The PDK used here is ASAP7 with modified .lib files: the timing, capacitance and power values were changed, while the .lef, .gds and wire RC files are unchanged. All results below are for the modified .lib, and differ from what the original PDK gives.

--- src/rtl/td4_prog_encoder_if.sv ---
// td4_prog_encoder_if: valid/ready encode-request channel into the TD4 program encoder
interface td4_prog_encoder_if #(parameter int IMM_W = 4);
    logic             in_valid;
    logic             in_ready;
    logic [3:0]       in_load;
    logic [1:0]       in_select;
    logic             in_cond;
    logic [IMM_W-1:0] in_imm;
    modport master (output in_valid, in_load, in_select, in_cond, in_imm, input in_ready);
    modport slave (input in_valid, in_load, in_select, in_cond, in_imm, output in_ready);
endinterface

--- src/rtl/td4_prog_encoder.sv ---
// td4_prog_encoder: encodes TD4 control tuples into instructions and loads them into program memory
module td4_prog_encoder #(
    parameter int DEPTH  = 16,
    parameter int ADDR_W = 4,
    parameter int IMM_W  = 4
) (
    input  logic                clk,
    input  logic                n_reset,
    input  logic                start,
    input  logic                finish,
    td4_prog_encoder_if.slave   bus,
    output logic                cpu_hold,
    output logic                busy,
    output logic [ADDR_W:0]     wr_count,
    output logic                err_illegal,
    input  logic [ADDR_W-1:0]   fetch_addr,
    output logic [3+IMM_W:0]    fetch_data
);
    typedef enum logic [1:0] {IDLE, LOAD, DONE} state_t;
    localparam logic [ADDR_W:0] FULL = (ADDR_W+1)'(DEPTH);
    localparam logic [ADDR_W:0] LAST = FULL - 1'b1;
    state_t state, state_n;
    logic [ADDR_W-1:0] wr_ptr;
    logic [3+IMM_W:0] mem [DEPTH];
    logic [3:0] opcode;
    logic legal, xfer, wr_en;
    always_comb begin
        legal = 1'b1;
        opcode = 4'b0000;
        case ({bus.in_load, bus.in_select, bus.in_cond})
            7'b0001_11_0: opcode = 4'b0011;
            7'b0001_01_0: opcode = 4'b0001;
            7'b0001_00_0: opcode = 4'b0000;
            7'b0001_10_0: opcode = 4'b0010;
            7'b0010_11_0: opcode = 4'b0111;
            7'b0010_00_0: opcode = 4'b0100;
            7'b0010_01_0: opcode = 4'b0101;
            7'b0010_10_0: opcode = 4'b0110;
            7'b0100_11_0: opcode = 4'b1011;
            7'b0100_01_0: opcode = 4'b1001;
            7'b1000_11_0: opcode = 4'b1111;
            7'b1000_11_1: opcode = 4'b1110;
            default:      legal  = 1'b0;
        endcase
    end
    always_comb begin
        busy = state == LOAD;
        cpu_hold = busy;
        bus.in_ready = busy && wr_count < FULL;
        xfer = bus.in_valid && bus.in_ready;
        wr_en = xfer && legal;
        state_n = state;
        if (start)
            state_n = LOAD;
        else if (state == LOAD && (finish || (wr_en && wr_count == LAST)))
            state_n = DONE;
        else if (state == DONE)
            state_n = IDLE;
    end
    always_ff @(posedge clk or negedge n_reset) begin
        if (!n_reset)
            state <= IDLE;
        else
            state <= state_n;
    end
    // start takes priority over a coincident transfer: the session restarts cleanly
    always_ff @(posedge clk or negedge n_reset) begin
        if (!n_reset) begin
            wr_ptr <= '0;
            wr_count <= '0;
            err_illegal <= 1'b0;
            mem <= '{default: '0};
        end else if (start) begin
            wr_ptr <= '0;
            wr_count <= '0;
            err_illegal <= 1'b0;
        end else if (wr_en) begin
            mem[wr_ptr] <= {opcode, bus.in_imm};
            wr_ptr <= wr_ptr + 1'b1;
            wr_count <= wr_count + 1'b1;
        end else if (xfer) begin
            err_illegal <= 1'b1;
        end
    end
    assign fetch_data = mem[fetch_addr];
endmodule

--- src/flat_wrapper.sv ---
// flat-port wrapper written by rule: the top's interface ports become plain ports
module td4_prog_encoder_flat 
#(
    parameter int DEPTH  = 16,
    parameter int ADDR_W = 4,
    parameter int IMM_W  = 4
)
  (clk, n_reset, start, finish, cpu_hold, busy, wr_count, err_illegal, fetch_addr, fetch_data, bus_in_valid, bus_in_load, bus_in_select, bus_in_cond, bus_in_imm, bus_in_ready);
  td4_prog_encoder_if #(.IMM_W(IMM_W)) bus_i ();
  input  logic clk;
  input  logic n_reset;
  input  logic start;
  input  logic finish;
  output logic cpu_hold;
  output logic busy;
  output logic [ADDR_W:0] wr_count;
  output logic err_illegal;
  input  logic [ADDR_W-1:0] fetch_addr;
  output logic [3+IMM_W:0] fetch_data;
  input wire logic [$bits(bus_i.in_valid)-1:0] bus_in_valid;
  input wire logic [$bits(bus_i.in_load)-1:0] bus_in_load;
  input wire logic [$bits(bus_i.in_select)-1:0] bus_in_select;
  input wire logic [$bits(bus_i.in_cond)-1:0] bus_in_cond;
  input wire logic [$bits(bus_i.in_imm)-1:0] bus_in_imm;
  output wire logic [$bits(bus_i.in_ready)-1:0] bus_in_ready;
  assign bus_i.in_valid = bus_in_valid;
  assign bus_i.in_load = bus_in_load;
  assign bus_i.in_select = bus_in_select;
  assign bus_i.in_cond = bus_in_cond;
  assign bus_i.in_imm = bus_in_imm;
  assign bus_in_ready = bus_i.in_ready;
  td4_prog_encoder #(.DEPTH(DEPTH), .ADDR_W(ADDR_W), .IMM_W(IMM_W)) u_core (.clk(clk), .n_reset(n_reset), .start(start), .finish(finish), .bus(bus_i), .cpu_hold(cpu_hold), .busy(busy), .wr_count(wr_count), .err_illegal(err_illegal), .fetch_addr(fetch_addr), .fetch_data(fetch_data));
endmodule
--- config.mk ---
export PLATFORM = asap7
export DESIGN_NAME = td4_prog_encoder_flat
export DESIGN_NICKNAME = d
export VERILOG_FILES = /design/src/rtl/td4_prog_encoder_if.sv /design/src/rtl/td4_prog_encoder.sv /design/src/flat_wrapper.sv
export SDC_FILE = /design/constraint.sdc
export NUM_CORES = 1
export LEC_CHECK = 0
export BUFFER_PORTS_ARGS = -buffer_cell BUFx2_ASAP7_75t_R
export CORE_UTILIZATION = 40
export CORNER = TC
export CTS_BUF_LIST = BUFx4_ASAP7_75t_R
export CTS_CLUSTER_DIAMETER = 25
export CTS_CLUSTER_SIZE = 8
export DETAILED_ROUTE_END_ITERATION = 8
export GPL_TIMING_DRIVEN = 0
export HOLD_SLACK_MARGIN = 15.0
export SYNTH_ARGS = -nofsm -noshare
export SYNTH_HDL_FRONTEND = slang
export SYNTH_SLANG_ARGS = --single-unit
export TC_NLDM_LIB_FILES = /design/modified/asap7sc7p5t_AO_RVT_TT_nldm_211120.lib /design/modified/asap7sc7p5t_INVBUF_RVT_TT_nldm_220122.lib /design/modified/asap7sc7p5t_OA_RVT_TT_nldm_211120.lib /design/modified/asap7sc7p5t_SIMPLE_RVT_TT_nldm_211120.lib /design/modified/asap7sc7p5t_SEQ_RVT_TT_nldm_220123.lib
--- constraint.sdc ---
# times in ps, capacitances in fF
create_clock -name clk -period 635 [get_ports clk]
set_input_delay 127 -clock clk [delete_from_list [all_inputs] [get_ports clk]]
set_output_delay 127 -clock clk [all_outputs]
set_load 5 [all_outputs]
--- asap7_excerpts/config.mk ---
# Excerpt of asap7/config.mk
# The design's config.mk overrides what is set with ?=.
export DONT_USE_CELLS          = *x1p*_ASAP7* *xp*_ASAP7*
export DONT_USE_CELLS          += SDF* ICG*
export MIN_ROUTING_LAYER       ?= M2
export MIN_CLK_ROUTING_LAYER   ?= M4
export MAX_ROUTING_LAYER       ?= M7
--- asap7_excerpts/tech.lef ---
# Excerpt of asap7/lef/asap7_tech_1x_201209.lef
LAYER M1
  TYPE ROUTING ;
  DIRECTION VERTICAL ;
  PITCH 0.036 ;
  WIDTH 0.018 ;
END M1
LAYER M2
  TYPE ROUTING ;
  DIRECTION HORIZONTAL ;
  WIDTH 0.018 ;
  PITCH 0.045 0.036 ;
END M2
LAYER M3
  TYPE ROUTING ;
  DIRECTION VERTICAL ;
  PITCH 0.036 ;
  WIDTH 0.018 ;
END M3
LAYER M4
  TYPE ROUTING ;
  DIRECTION HORIZONTAL ;
  PITCH 0.048 ;
  WIDTH 0.024 ;
END M4
LAYER M5
  TYPE ROUTING ;
  DIRECTION VERTICAL ;
  PITCH 0.048 ;
  WIDTH 0.024 ;
END M5
LAYER M6
  TYPE ROUTING ;
  DIRECTION HORIZONTAL ;
  PITCH 0.064 ;
  WIDTH 0.032 ;
END M6
LAYER M7
  TYPE ROUTING ;
  DIRECTION VERTICAL ;
  PITCH 0.064 ;
  WIDTH 0.032 ;
  TYPE ROUTING ;
  DIRECTION VERTICAL ;
END M7
# Excerpt of asap7/lef/asap7sc7p5t_28_R_1x_220121a.lef
SITE asap7sc7p5t
  CLASS CORE ;
  SIZE 0.054 BY 0.270 ;
END asap7sc7p5t
--- asap7_excerpts/setRC.tcl ---
# Excerpt of asap7/setRC.tcl
# kohm/um and fF/um, for estimates until the routed wires are extracted.
set_layer_rc -layer M2 -resistance 4.62311E-02 -capacitance 1.84542E-01
set_layer_rc -layer M3 -resistance 3.63251E-02 -capacitance 1.53955E-01
set_layer_rc -layer M4 -resistance 2.03083E-02 -capacitance 1.89434E-01
set_layer_rc -layer M5 -resistance 1.93005E-02 -capacitance 1.71593E-01
set_layer_rc -layer M6 -resistance 1.18619E-02 -capacitance 1.76146E-01
set_layer_rc -layer M7 -resistance 1.25311E-02 -capacitance 1.47030E-01
set_wire_rc -signal -resistance 3.23151E-02 -capacitance 1.73323E-01
set_wire_rc -clock -resistance 5.13971E-02 -capacitance 1.44549E-01
--- asap7_excerpts/modified/cells.lib ---
/* Modified .lib (not the original ASAP7 values) */
/* Excerpt of the modified library that the flow read. It holds, for a selection of cell families,
   the type with the most instances after synthesis of run 1. It also covers part of the worst setup
   path after layout of run 1. Delay tables are given for some arcs of that path, cut to the rows
   and columns near its slews and loads. Where several tables fit an arc's edges, the slowest sets
   its delay; tables that set no delay on this path are left out. The other tables are samples, cut
   to their first index points. Units and nominal conditions, the same in each file, are given once.
   Everything else is left out. */
/* /design/modified/asap7sc7p5t_AO_RVT_TT_nldm_211120.lib (modified) */
library (asap7sc7p5t_AO_RVT_TT_nldm_211120) {
  delay_model : table_lookup;
  capacitive_load_unit (1,ff);
  leakage_power_unit : "1pW";
  time_unit : "1ps";
  voltage_unit : "1V";
  input_threshold_pct_fall : 50;
  input_threshold_pct_rise : 50;
  nom_voltage : 0.7;
  output_threshold_pct_fall : 50;
  output_threshold_pct_rise : 50;
  slew_lower_threshold_pct_fall : 10;
  slew_lower_threshold_pct_rise : 10;
  slew_upper_threshold_pct_fall : 90;
  slew_upper_threshold_pct_rise : 90;
  lu_table_template (delay_template_7x7_x1) {
    variable_1 : input_net_transition;
    variable_2 : total_output_net_capacitance;
  }
  power_lut_template (power_template_7x7_x1) {
    variable_1 : input_transition_time;
    variable_2 : total_output_net_capacitance;
  }
  cell (AO21x1_ASAP7_75t_R) {
    area : 0.08748;
    leakage_power () {
      value : 124.973;
    }
    pin (Y) {
      direction : output;
      function : "(A1 * A2) + (B)";
      timing () {
        related_pin : "A1";
        timing_sense : positive_unate;
        timing_type : combinational;
        cell_rise (delay_template_7x7_x1) {
          index_1 ("5, 10");
          index_2 ("0.72, 1.44");
          values ( \
            "13.9677, 16.7091", \
            "14.8958, 17.6359" \
          );
        }
      }
      internal_power () {
        related_pin : "B";
        when : "(!A1 * !A2)";
        rise_power (power_template_7x7_x1) {
          index_1 ("5, 10, 20");
          index_2 ("0.72, 1.44, 2.88");
          values ( \
            "0.148576, 0.154535, 0.159414", \
            "0.142461, 0.148083, 0.153142", \
            "0.136469, 0.141208, 0.147591" \
          );
        }
      }
    }
    pin (A1) {
      direction : input;
      capacitance : 0.706152;
      rise_capacitance : 0.706152;
      fall_capacitance : 0.695298;
    }
    pin (A2) {
      direction : input;
      capacitance : 0.723925;
      rise_capacitance : 0.723925;
      fall_capacitance : 0.723405;
    }
    pin (B) {
      direction : input;
      capacitance : 0.724836;
      rise_capacitance : 0.716928;
      fall_capacitance : 0.724836;
    }
  }
}
/* /design/modified/asap7sc7p5t_INVBUF_RVT_TT_nldm_220122.lib (modified) */
library (asap7sc7p5t_INVBUF_RVT_TT_nldm_211120) {
  lu_table_template (delay_template_7x7_x1) {
    variable_1 : input_net_transition;
    variable_2 : total_output_net_capacitance;
  }
  cell (BUFx2_ASAP7_75t_R) {
    area : 0.0729;
    leakage_power () {
      value : 190.996;
    }
    pin (Y) {
      direction : output;
      function : "A";
      timing () {
        related_pin : "A";
        timing_sense : positive_unate;
        timing_type : combinational;
        cell_rise (delay_template_7x7_x1) {
          index_1 ("5, 10, 20, 40");
          index_2 ("2.88, 5.76, 11.52, 23.04, 46.08");
          values ( \
            "12.0919, 15.6595, 22.4896, 35.974, 62.8798", \
            "13.1117, 16.7447, 23.5342, 37.0037, 63.9129", \
            "15.0538, 18.6057, 25.3935, 38.891, 65.8003", \
            "18.3136, 21.9025, 28.7194, 42.1822, 69.0819" \
          );
        }
      }
    }
    pin (A) {
      direction : input;
      capacitance : 0.625106;
      rise_capacitance : 0.625106;
      fall_capacitance : 0.625049;
    }
  }
  cell (INVx1_ASAP7_75t_R) {
    area : 0.04374;
    leakage_power () {
      value : 54.7399;
    }
    pin (Y) {
      direction : output;
      function : "!A";
      timing () {
        related_pin : "A";
        timing_sense : negative_unate;
        timing_type : combinational;
        cell_rise (delay_template_7x7_x1) {
          index_1 ("5, 10, 20");
          index_2 ("0.72, 1.44");
          values ( \
            "4.62779, 6.59364", \
            "5.82857, 7.78265", \
            "7.76744, 10.23" \
          );
        }
      }
    }
    pin (A) {
      direction : input;
      capacitance : 0.706718;
      rise_capacitance : 0.706718;
      fall_capacitance : 0.706398;
    }
  }
}
/* /design/modified/asap7sc7p5t_OA_RVT_TT_nldm_211120.lib (modified) */
library (asap7sc7p5t_OA_RVT_TT_nldm_211120) {
  lu_table_template (delay_template_7x7_x1) {
    variable_1 : input_net_transition;
    variable_2 : total_output_net_capacitance;
  }
  power_lut_template (power_template_7x7_x1) {
    variable_1 : input_transition_time;
    variable_2 : total_output_net_capacitance;
  }
  cell (OA211x2_ASAP7_75t_R) {
    area : 0.11664;
    pin (Y) {
      direction : output;
      function : "(A1 * B * C) + (A2 * B * C)";
      timing () {
        related_pin : "C";
        timing_sense : positive_unate;
        timing_type : combinational;
        when : "(A1 * A2 * B)";
        cell_fall (delay_template_7x7_x1) {
          index_1 ("10, 20");
          index_2 ("1.44, 2.88");
          values ( \
            "28.213, 31.1903", \
            "30.7359, 33.71" \
          );
        }
      }
    }
    pin (A1) {
      direction : input;
      capacitance : 0.624758;
      rise_capacitance : 0.618397;
      fall_capacitance : 0.624758;
    }
    pin (A2) {
      direction : input;
      capacitance : 0.661642;
      rise_capacitance : 0.661313;
      fall_capacitance : 0.661642;
    }
    pin (B) {
      direction : input;
      capacitance : 0.504079;
      rise_capacitance : 0.504079;
      fall_capacitance : 0.496063;
    }
    pin (C) {
      direction : input;
      capacitance : 0.517701;
      rise_capacitance : 0.517701;
      fall_capacitance : 0.506696;
    }
  }
  cell (OA21x2_ASAP7_75t_R) {
    area : 0.10206;
    leakage_power () {
      value : 172.487;
    }
    pin (Y) {
      direction : output;
      function : "(A1 * B) + (A2 * B)";
      internal_power () {
        related_pin : "B";
        when : "(!A1 * A2)";
        rise_power (power_template_7x7_x1) {
          index_1 ("5, 10, 20");
          index_2 ("1.44, 2.88");
          values ( \
            "0.224838, 0.235703", \
            "0.220045, 0.230582", \
            "0.214628, 0.219506" \
          );
        }
      }
    }
    pin (A1) {
      direction : input;
      capacitance : 0.709996;
      rise_capacitance : 0.700346;
      fall_capacitance : 0.709996;
    }
    pin (A2) {
      direction : input;
      capacitance : 0.74866;
      rise_capacitance : 0.747423;
      fall_capacitance : 0.74866;
    }
    pin (B) {
      direction : input;
      capacitance : 0.732997;
      rise_capacitance : 0.732997;
      fall_capacitance : 0.723342;
    }
  }
}
/* /design/modified/asap7sc7p5t_SIMPLE_RVT_TT_nldm_211120.lib (modified) */
library (asap7sc7p5t_SIMPLE_RVT_TT_nldm_211120) {
  lu_table_template (delay_template_7x7_x1) {
    variable_1 : input_net_transition;
    variable_2 : total_output_net_capacitance;
  }
  cell (AND3x1_ASAP7_75t_R) {
    area : 0.08748;
    leakage_power () {
      value : 113.859;
    }
    pin (Y) {
      direction : output;
      function : "(A * B * C)";
      timing () {
        related_pin : "B";
        timing_sense : positive_unate;
        timing_type : combinational;
        cell_fall (delay_template_7x7_x1) {
          index_1 ("10, 20, 40");
          index_2 ("0.72, 1.44");
          values ( \
            "13.2517, 15.4178", \
            "16.0042, 18.1752", \
            "20.142, 22.3928" \
          );
        }
      }
    }
    pin (A) {
      direction : input;
      capacitance : 0.725399;
      rise_capacitance : 0.724595;
      fall_capacitance : 0.725399;
    }
    pin (B) {
      direction : input;
      capacitance : 0.680208;
      rise_capacitance : 0.680208;
      fall_capacitance : 0.665554;
    }
    pin (C) {
      direction : input;
      capacitance : 0.679317;
      rise_capacitance : 0.679317;
      fall_capacitance : 0.663311;
    }
  }
  cell (NAND2x1_ASAP7_75t_R) {
    area : 0.08748;
    leakage_power () {
      value : 107.658;
    }
    pin (Y) {
      direction : output;
      function : "(!A) + (!B)";
      timing () {
        related_pin : "B";
        timing_sense : negative_unate;
        timing_type : combinational;
        cell_fall (delay_template_7x7_x1) {
          index_1 ("40, 80");
          index_2 ("0.72, 1.44");
          values ( \
            "9.80681, 12.8434", \
            "12.1456, 16.2548" \
          );
        }
      }
    }
    pin (A) {
      direction : input;
      capacitance : 1.42586;
      rise_capacitance : 1.42586;
      fall_capacitance : 1.37372;
    }
    pin (B) {
      direction : input;
      capacitance : 1.42608;
      rise_capacitance : 1.42393;
      fall_capacitance : 1.42608;
    }
  }
  cell (NOR2x1_ASAP7_75t_R) {
    area : 0.08748;
    leakage_power () {
      value : 127.197;
    }
    pin (Y) {
      direction : output;
      function : "(!A * !B)";
      timing () {
        related_pin : "A";
        timing_sense : negative_unate;
        timing_type : combinational;
        cell_rise (delay_template_7x7_x1) {
          index_1 ("5, 10");
          index_2 ("0.72, 1.44");
          values ( \
            "8.45149, 11.0064", \
            "9.82071, 12.3957" \
          );
        }
      }
    }
    pin (A) {
      direction : input;
      capacitance : 1.13154;
      rise_capacitance : 1.08903;
      fall_capacitance : 1.13154;
    }
    pin (B) {
      direction : input;
      capacitance : 1.14941;
      rise_capacitance : 1.14941;
      fall_capacitance : 1.14662;
    }
  }
  cell (OR3x1_ASAP7_75t_R) {
    area : 0.08748;
    leakage_power () {
      value : 89.8957;
    }
    pin (Y) {
      direction : output;
      function : "(A) + (B) + (C)";
      timing () {
        related_pin : "B";
        timing_sense : positive_unate;
        timing_type : combinational;
        cell_fall (delay_template_7x7_x1) {
          index_1 ("10, 20, 40");
          index_2 ("1.44, 2.88");
          values ( \
            "18.9722, 22.4755", \
            "20.3864, 23.8877", \
            "23.0555, 26.5856" \
          );
        }
      }
    }
    pin (A) {
      direction : input;
      capacitance : 0.561934;
      rise_capacitance : 0.561934;
      fall_capacitance : 0.559941;
    }
    pin (B) {
      direction : input;
      capacitance : 0.525409;
      rise_capacitance : 0.514656;
      fall_capacitance : 0.525409;
    }
    pin (C) {
      direction : input;
      capacitance : 0.525681;
      rise_capacitance : 0.513924;
      fall_capacitance : 0.525681;
    }
  }
  cell (TIEHIx1_ASAP7_75t_R) {
    area : 0.04374;
    leakage_power () {
      value : 1.12235;
    }
    pin (H) {
      direction : output;
      function : "1";
    }
  }
  cell (XNOR2x2_ASAP7_75t_R) {
    area : 0.16038;
    leakage_power () {
      value : 234.172;
    }
    pin (Y) {
      direction : output;
      function : "(A * B) + (!A * !B)";
      timing () {
        related_pin : "A";
        timing_sense : positive_unate;
        timing_type : combinational;
        when : "B";
        cell_rise (delay_template_7x7_x1) {
          index_1 ("5, 10");
          index_2 ("1.44, 2.88, 5.76");
          values ( \
            "13.6299, 15.9301, 19.8804", \
            "14.3485, 16.6485, 20.5995" \
          );
        }
      }
    }
    pin (A) {
      direction : input;
      capacitance : 1.42008;
      rise_capacitance : 1.41385;
      fall_capacitance : 1.42008;
    }
    pin (B) {
      direction : input;
      capacitance : 1.37291;
      rise_capacitance : 1.37291;
      fall_capacitance : 1.22022;
    }
  }
}
/* /design/modified/asap7sc7p5t_SEQ_RVT_TT_nldm_220123.lib (modified) */
library (asap7sc7p5t_SEQ_RVT_TT_nldm_220123) {
  lu_table_template (delay_template_7x7) {
    variable_1 : input_net_transition;
    variable_2 : total_output_net_capacitance;
  }
  power_lut_template (passive_power_template_7x1) {
    variable_1 : input_transition_time;
  }
  cell (DFFASRHQNx1_ASAP7_75t_R) {
    area : 0.37908;
    leakage_power () {
      value : 542.483;
    }
    pin (QN) {
      direction : output;
      function : "IQN";
      timing () {
        related_pin : "CLK";
        timing_sense : non_unate;
        timing_type : rising_edge;
        cell_rise (delay_template_7x7) {
          index_1 ("5, 10");
          index_2 ("0.72, 1.44");
          values ( \
            "50.2603, 55.3431", \
            "51.9505, 57.0317" \
          );
        }
      }
    }
    pin (CLK) {
      direction : input;
      capacitance : 0.560108;
      rise_capacitance : 0.560108;
      fall_capacitance : 0.557926;
      internal_power () {
        when : "(!D * !RESETN * !SETN * !QN)";
        rise_power (passive_power_template_7x1) {
          index_1 ("5, 10");
          values ( \
            "0.341778, 0.338058" \
          );
        }
      }
    }
    pin (D) {
      direction : input;
      capacitance : 0.679632;
      rise_capacitance : 0.679632;
      fall_capacitance : 0.676094;
    }
    pin (RESETN) {
      direction : input;
      capacitance : 0.895146;
      rise_capacitance : 0.895146;
      fall_capacitance : 0.892162;
    }
    pin (SETN) {
      direction : input;
      capacitance : 1.30613;
      rise_capacitance : 1.30346;
      fall_capacitance : 1.30613;
    }
    ff (IQN,IQNN) {
      clear : "!SETN";
      clocked_on : "CLK";
      next_state : "!D";
      preset : "!RESETN";
    }
  }
}
# results with the modified .lib
# The excerpt's cells in the synthesized netlist of run 1

Instances and area:

| library cell                  | number | area (um^2) |
|---|---|---|
| DFFASRHQNx1                   | 140    | 53.071 |
| INVx1                         | 135    | 5.905 |
| AO21x1                        | 122    | 10.673 |
| OA21x2                        | 119    | 12.145 |
| NAND2x1                       | 84     | 7.348 |
| OA211x2                       | 65     | 7.582 |
| BUFx2                         | 54     | 3.937 |
| AND3x1                        | 36     | 3.149 |
| OR3x1                         | 36     | 3.149 |
| NOR2x1                        | 6      | 0.525 |
| XNOR2x2                       | 3      | 0.481 |
| TIEHIx1                       | 1      | 0.044 |
| types not in the excerpt (23) | 87     | 10.993 |
| total                         | 888    | 119.002 |

# Slew, load and delay along the final worst setup path of run 1

With extracted wires. A load is pins plus wire; the timer also models wire resistance, so a delay can differ from the table's value at that load.

Path kind: input port to output port
Input arrival: 127.0 ps

Arcs:

| library cell | timing arc | edge in and out | input wire delay (ps) | input slew (ps) | load (fF) | cell delay (ps) | output arrival (ps) |
|---|---|---|---|---|---|---|---|
| BUFx2        | A -> Y     | rise -> rise    | 0.1                   | 0.4             | 9.28      | 17.8            | 144.9 |
| BUFx2        | A -> Y     | rise -> rise    | 2.4                   | 29.0            | 17.88     | 31.6            | 178.9 |
| NAND2x1      | B -> Y     | rise -> fall    | 5.7                   | 55.2            | 0.85      | 11.3            | 195.9 |
| OA211x2      | C -> Y     | fall -> fall    | 0.1                   | 13.5            | 1.01      | 28.2            | 224.1 |
| OR3x1        | B -> Y     | fall -> fall    | 0.1                   | 10.1            | 1.91      | 20.0            | 244.3 |
| AND3x1       | B -> Y     | fall -> fall    | 0.4                   | 12.4            | 1.22      | 15.4            | 260.0 |
| OR2x2        | A -> Y     | fall -> fall    | 0.2                   | 9.9             | 0.90      | 13.8            | 273.9 |
| BUFx2        | A -> Y     | fall -> fall    | 0.1                   | 5.4             | 5.20      | 15.0            | 289.0 |

Arrival: 289.5 ps
Data required time: 508.0 ps
Setup slack: 218.5 ps

# results with the modified .lib
==> results of run 1 <==
-- layout make-up --
cell class              count  area [um^2]  area share
multi-input cells         544         54.4       0.403
flip-flops and latches    140         53.1       0.393
tie cells                 140         6.12      0.0454
inverters                 137         6.04      0.0447
plain buffers              66         5.48      0.0406
well taps                 126         3.67      0.0272
repair buffers             34         3.22      0.0239
clock buffers              18         1.84      0.0136
clock inverters            13         1.17     0.00864
-- cells in the mapped netlist (all sizes together) --
library cell	number	area (um^2)
DFFASRHQN	140	53.1
INV	137	6.04
AO21	122	10.7
OA21	119	12.1
NAND2	93	8.66
BUF	66	5.48
OA211	65	7.58
OR3	37	3.25
AND3	36	3.15
OR2	12	1.08
AND4	11	1.18
AND2	10	0.875
AND5	8	1.98
AOI21	7	0.816
NOR2	7	0.671
OR5	5	0.598
OAI21	4	0.467
OR4	3	0.306
XNOR2	3	0.481
AO31	1	0.233
OA31	1	0.219
TIEHI	1	0.0437
-- power groups by stage --
stage / Clock [mW] / Sequential (mW) / Combinational, mW
after global placement: 0 / 0.221 / 0.107
after global routing: 0.194 / 0.215 / 0.114
final: 0.186 / 0.215 / 0.109
after detailed placement: 0 / 0.220 / 0.109
after floorplan: 0 / 0.220 / 0.0834
after CTS: 0.187 / 0.215 / 0.109
-- state kept, by name, summed over array words and instances (netlist names) --
| name | count |
|---|---|
| u_core.err_illegal | 1 |
| u_core.mem | 128 |
| u_core.state | 2 |
| u_core.wr_count | 5 |
| u_core.wr_ptr | 4 |
-- cell usage in the layout, fill, tap and decap left out, drive strengths merged --
cell and count:
BUF 118, OA31 1, NAND2 93, AO21 122, OR5 5, AND4 11, XNOR2 3, NOR2 7
OA211 65, AND3 36, OA21 119, DFFASRHQN 140, TIEHI 140, AND5 8, OR2 12, OAI21 4
AOI21 7, AO31 1, OR4 3, INV 150, OR3 37, AND2 10
-- path summary, 6_finish.rpt --
path | startpoint | endpoint
max | fetch_addr[0] | fetch_data[4]
min | u_core.wr_count[2] | u_core.wr_count[2]
max reg2reg | u_core.state[0] | u_core.mem[120]
min reg2reg | u_core.wr_count[2] | u_core.wr_count[2]
max in group asynchronous | n_reset | u_core.mem[118]
min in group asynchronous | n_reset | u_core.mem[36]
-- logic make-up (layout without fill, tap and decap cells) --
logic type                after synthesis  after routing  share of synthesized area
buffers and inverters                 203            268                     0.0968
xor gates and xnor gates                3              3                    0.00404
other                                   1            140                   0.000368
DFF                                   140            140                      0.446
AOI/OAI and AO/OA                     319            319                      0.270
and+or+nand+nor                       222            222                      0.183
-- routing by layer --
layer  vias up  GRT usage  wire length [um]
M4          34     0.0243               299
M1        3240          -                 -
M3         503      0.203              1520
M2        5197      0.250              1230
M7           -          0                 0
M6           0          0                 0
M5           0     0.0144                32
-- critical path, stage by stage --
cell and delay (ps):
BUFx2 18, BUFx2 32, NAND2x1 11, OA211x2 28, OR3x1 20, AND3x1 15, OR2x2 14, BUFx2 15
==> results.json, run 1 <==
{
  "status": "finished, final reports clean",
  "cellPowerDensity_nw_per_um2": 3780,
  "vias": 8974,
  "yosysUniqueCellTypes": 35,
  "slew_violations": 0,
  "crit_path_max_fanout": 10,
  "drc": 0,
  "grt_pass1_vias": 7772,
  "root_buffer": "BUFx4",
  "synth_seq_cells": 140,
  "min_period_over_period": 0.656,
  "reg2regPathDepth": 7,
  "hold_viol": 0,
  "fin_cells": 1218,
  "start_util": 0.407,
  "rrSetupSlack_ps": 373,
  "grt_overflow": 0,
  "placed_area_um2": 132,
  "seq_power_share": 0.421,
  "port_buffers": 32,
  "netlist_instances": 888,
  "drive_gt1_frac": 0.335,
  "design_area_um2": 135,
  "min_path_type": "flop to flop",
  "dp_slack_ps": 223,
  "synthesis.area_um2": 119,
  "cts_setup_buffers": 0,
  "antenna_left": 0,
  "hpwlAfterDp_um": 2170,
  "ir_drop_mv": 1.18,
  "synth.avg_cell_area_um2": 0.134,
  "drt_iter0_drc": 261,
  "power_frac_comb": 0.214,
  "via_per_inst": 7.37,
  "grt_usage": 0.101,
  "yosys_warnings": 1,
  "crit_type": "input pin to output pin",
  "fin_nets": 1100,
  "core_region_area_um2": 292,
  "finalWirelength_um": 3070,
  "grt_max_degree": 56,
  "p_clk_frac": 0.364,
  "cts_buffer_depth": 2,
  "final-setup-viol-count": 0,
  "finalClockSkew_ps": 6.48,
  "maxSlewHeadroom": 0.643,
  "rsz0062_at_grt": "no",
  "fill_cells": 1635,
  "timing.final.crit_period_ps": 417,
  "ioPinCount": 37,
  "rows": 63,
  "ctsResizeCount": 0,
  "routedWlPerCell_um": 2.52,
  "critPathRequiredTime_ps": 508,
  "grt_pass1_wl_um": 4540,
  "place.gp.congestion": 0.609,
  "cap_violations": 0,
  "power_leakage_nw": 131,
  "dieArea_um2": 370,
  "switching_power_uw": 191,
  "start_kind": "input pin",
  "die_w_um": 19.2,
  "place_inst": 1187,
  "finalWorstSetupSlack_ps": 218,
  "cp-end-kind": "output pin",
  "fin_setup_tns_ps": 0,
  "worstHoldPathCells": 1,
  "cts_num_sinks": 140,
  "numCtsBuffers": 17,
  "insertion_delay_ps": 48,
  "first_pass_iters": 4,
  "ys_seq_area_frac": 0.446,
  "fmaxAchievable_mhz": 2400,
  "die_h_um": 19.2,
  "hold_ws_ps": 60.5,
  "finalPower_uw": 510,
  "tightest_slew_ps": 114,
  "p_int_uw": 319,
  "cts-htree-levels": 4,
  "insertedDiodeCount": 0,
  "hold_buffers": 0,
  "power.share.switching": 0.374,
  "critical_path_arrival_ps": 290,
  "cts_tree": "done",
  "synthToLayoutAreaGrowth_pct": 13.4,
  "postLayoutCoreUtil": 0.462,
  "clkTransAtPathRegs_ps": 20
}
No activity file was read; power rests on OpenSTA's default activity.
==> inputs of run 2 (changes only) <==
--- a/config.mk
+++ b/config.mk
@@ -5,6 +5,7 @@
 export SDC_FILE = /design/constraint.sdc
 export NUM_CORES = 1
 export LEC_CHECK = 0
+export ABC_AREA = 1
 export BUFFER_PORTS_ARGS = -buffer_cell BUFx2_ASAP7_75t_R
 export CORE_UTILIZATION = 40
 export CORNER = TC
==> constraint.sdc (replaced) <==
# times in ps, capacitances in fF
create_clock -name clk -period 385 [get_ports clk]
set_input_delay 77 -clock clk [delete_from_list [all_inputs] [get_ports clk]]
set_output_delay 77 -clock clk [all_outputs]
set_load 5 [all_outputs]
# results with the modified .lib
==> run 2 against run 1 <==
Effect of this change:
- global-route usage decreased by 0.14 points
- power increased by 56%
- combinational power is 38% higher
- synthesized area increased by 1.1%
- critical path type unchanged
- largest power group unchanged
==> results.json, run 2 <==
{
  "via_per_inst": 7.06,
  "drc": 0,
  "synthToLayoutAreaGrowth_pct": 14.1,
  "reg2regPathDepth": 10,
  "finalWirelength_um": 2960,
  "hold_viol": 0,
  "fin_nets": 1108,
  "cts-htree-levels": 4,
  "place_inst": 1195,
  "crit_top_cell": "BUFx2",
  "min_path_type": "input pin to async pin",
  "cts_num_sinks": 140,
  "crit_chain": "BUFx2, INVx1, BUFx2, BUFx2, AO21x1, AND2x2, AO21x1, OAI22x1, BUFx2",
  "finalClockSkew_ps": 5.55,
  "yosysTopAreaCellShare": 0.441,
  "wl_m4_um": 252,
  "port_buffers": 34,
  "routedWlPerCell_um": 2.41,
  "grt_pass1_wl_um": 4450,
  "first_pass_iters": 3,
  "yosys_warnings": 1,
  "synthesis.area_um2": 120,
  "power_leakage_nw": 127,
  "root_buffer": "BUFx4",
  "yosysUniqueCellTypes": 23,
  "status": "finished, final reports clean",
  "die_w_um": 19.3,
  "ys_seq_area_frac": 0.441,
  "synthTopCellsByArea": "DFFASRHQNx1 (44%), OAI21x1 (25%), AO21x1 (11%)",
  "cts_buffer_depth": 2,
  "drt_iter0_drc": 228,
  "fin_setup_tns_ps": 0,
  "top_regs": "u_core.mem (128), u_core.wr_count (5), u_core.wr_ptr (4)",
  "crit_path_max_fanout": 10,
  "crit_type": "input pin to output pin",
  "fin_cells": 1227,
  "numCtsBuffers": 17,
  "insertedDiodeCount": 0,
  "wirelength_m2_um": 1180,
  "timing.final.crit_period_ps": 335,
  "m3WireLength_um": 1500,
  "regMostFlops": "u_core.mem",
  "place.gp.congestion": 0.614,
  "start_kind": "input pin",
  "hold_buffers": 0,
  "top_layer": "M5",
  "grt_max_degree": 58,
  "maxSlewHeadroom": 0.571,
  "ctsResizeCount": 0,
  "netlist_instances": 894,
  "dieArea_um2": 374,
  "cp_num_buf_inv": 5,
  "final-setup-viol-count": 0,
  "mostFrequentLayoutCell": "OAI21x1",
  "final_cell_mix": "OAI21x1 (255), INVx1 (153), AO21x1 (147), DFFASRHQNx1 (140), TIEHIx1 (140)",
  "design_area_um2": 137,
  "grt_usage": 0.0995,
  "drive_gt1_frac": 0.175,
  "critPathRequiredTime_ps": 308,
  "core_region_area_um2": 294,
  "vias": 8662,
  "synth_seq_cells": 140,
  "cp-end-kind": "output pin",
  "insertion_delay_ps": 48,
  "rsz0062_at_grt": "no",
  "cts_tree": "done",
  "crit_family": "buffers and inverters",
  "critical_path_arrival_ps": 258,
  "die_h_um": 19.3,
  "synth.most_common_cell": "OAI21x1",
  "min_period_over_period": 0.869,
  "cellPowerDensity_nw_per_um2": 5800,
  "ir_drop_mv": 1.80,
  "antenna_left": 0,
  "cts_setup_buffers": 0,
  "yosysTopAreaCell": "DFFASRHQNx1",
  "slew_violations": 0,
  "tightest_slew_ps": 137,
  "ys_top_cells_by_count": "OAI21x1 (255), INVx1 (153), AO21x1 (147), DFFASRHQNx1 (140), BUFx2 (63)",
  "synth_top_flop_cell": "DFFASRHQNx1",
  "synth.avg_cell_area_um2": 0.135,
  "largest_register_ffs": 128,
  "grt_overflow": 0,
  "cpPeakStageDelay_ps": 27,
  "slowest_stage": "BUFx2",
  "rows": 63,
  "ioPinCount": 37,
  "start_util": 0.409,
  "fmaxAchievable_mhz": 2990,
  "ys_async_sr_fraction": 1.00,
  "crit_cells": 9,
  "grt_pass1_vias": 7768,
  "clkTransAtPathRegs_ps": 20,
  "hpwlAfterDp_um": 2170,
  "cap_violations": 0,
  "placed_area_um2": 133
}
-- run 2: cell types whose count changed after synthesis, moves of 8 or more --
cell     before  now
BUFx2        54   63
OA211x2      65    1
NAND2x2       9    0
AND3x1       36   19
OR3x1        36   17
OAI22x1       0    9
AO21x1      122  147
AND2x2       10   18
INVx1       135  153
NAND2x1      84   13
OAI21x1       4  255
OA21x2      119    2
-- run 2: cells by family after synthesis --
logic type	after synthesis	share of synthesized area
xor+xnor	2	0.00267
simple gates	92	0.0674
buf+inv	236	0.111
other cells	1	0.000364
flops	140	0.441
compound gates	423	0.377
-- run 2: path summary, 6_finish.rpt --
kind | endpoint | slack [ps] | startpoint
max | fetch_data[0] | 50 | fetch_addr[0]
min | u_core.mem[124] | 23 | n_reset
max reg2reg | u_core.mem[117] | 127 | u_core.state[0]
min reg2reg | u_core.mem[2] | 56 | u_core.mem[2]
max in group asynchronous | u_core.wr_count[2] | 261 | n_reset
min in group clk | u_core.mem[3] | 42 | bus_in_imm[3]
-- run 2: per-layer routing --
metal / vias to the layer above / track usage
M5: 0 / 0.0133
M2: 4980 / 0.244
M1: 3186 / -
M3: 461 / 0.204
M4: 35 / 0.0225
M7: - / 0
M6: 0 / 0
-- run 2: metrics by stage --
stage / utilization / total power, mW / worst slack (ps) / hold slack [ps]
floorplan: - / 0.446 / 98.7 / 53.5
global placement: 0.451 / 0.480 / 52.6 / 56.4
global route: 0.467 / 0.817 / 43.4 / 24.7
CTS: 0.467 / 0.799 / 52.5 / 28.9
detailed placement: 0.454 / 0.483 / 53.0 / 56.6
finish: 0.467 / 0.796 / 50.2 / 22.6
-- run 2: area by class of cell --
type | count | area, um^2
buffer | 81 | 6.58
clock buffer | 18 | 1.84
clock inverter | 14 | 2.01
fill | 1653 | 157
inverter | 155 | 6.84
multi-input combinational | 517 | 53.8
sequential | 140 | 53.1
tap | 126 | 3.67
tie | 140 | 6.12
timing repair buffer | 36 | 3.37
-- run 2: report_power, final --
group	switching, mW	internal [mW]	total, mW
Clock	0.212	0.110	0.322
Sequential	0.00365	0.320	0.324
Combinational	0.0965	0.0535	0.150
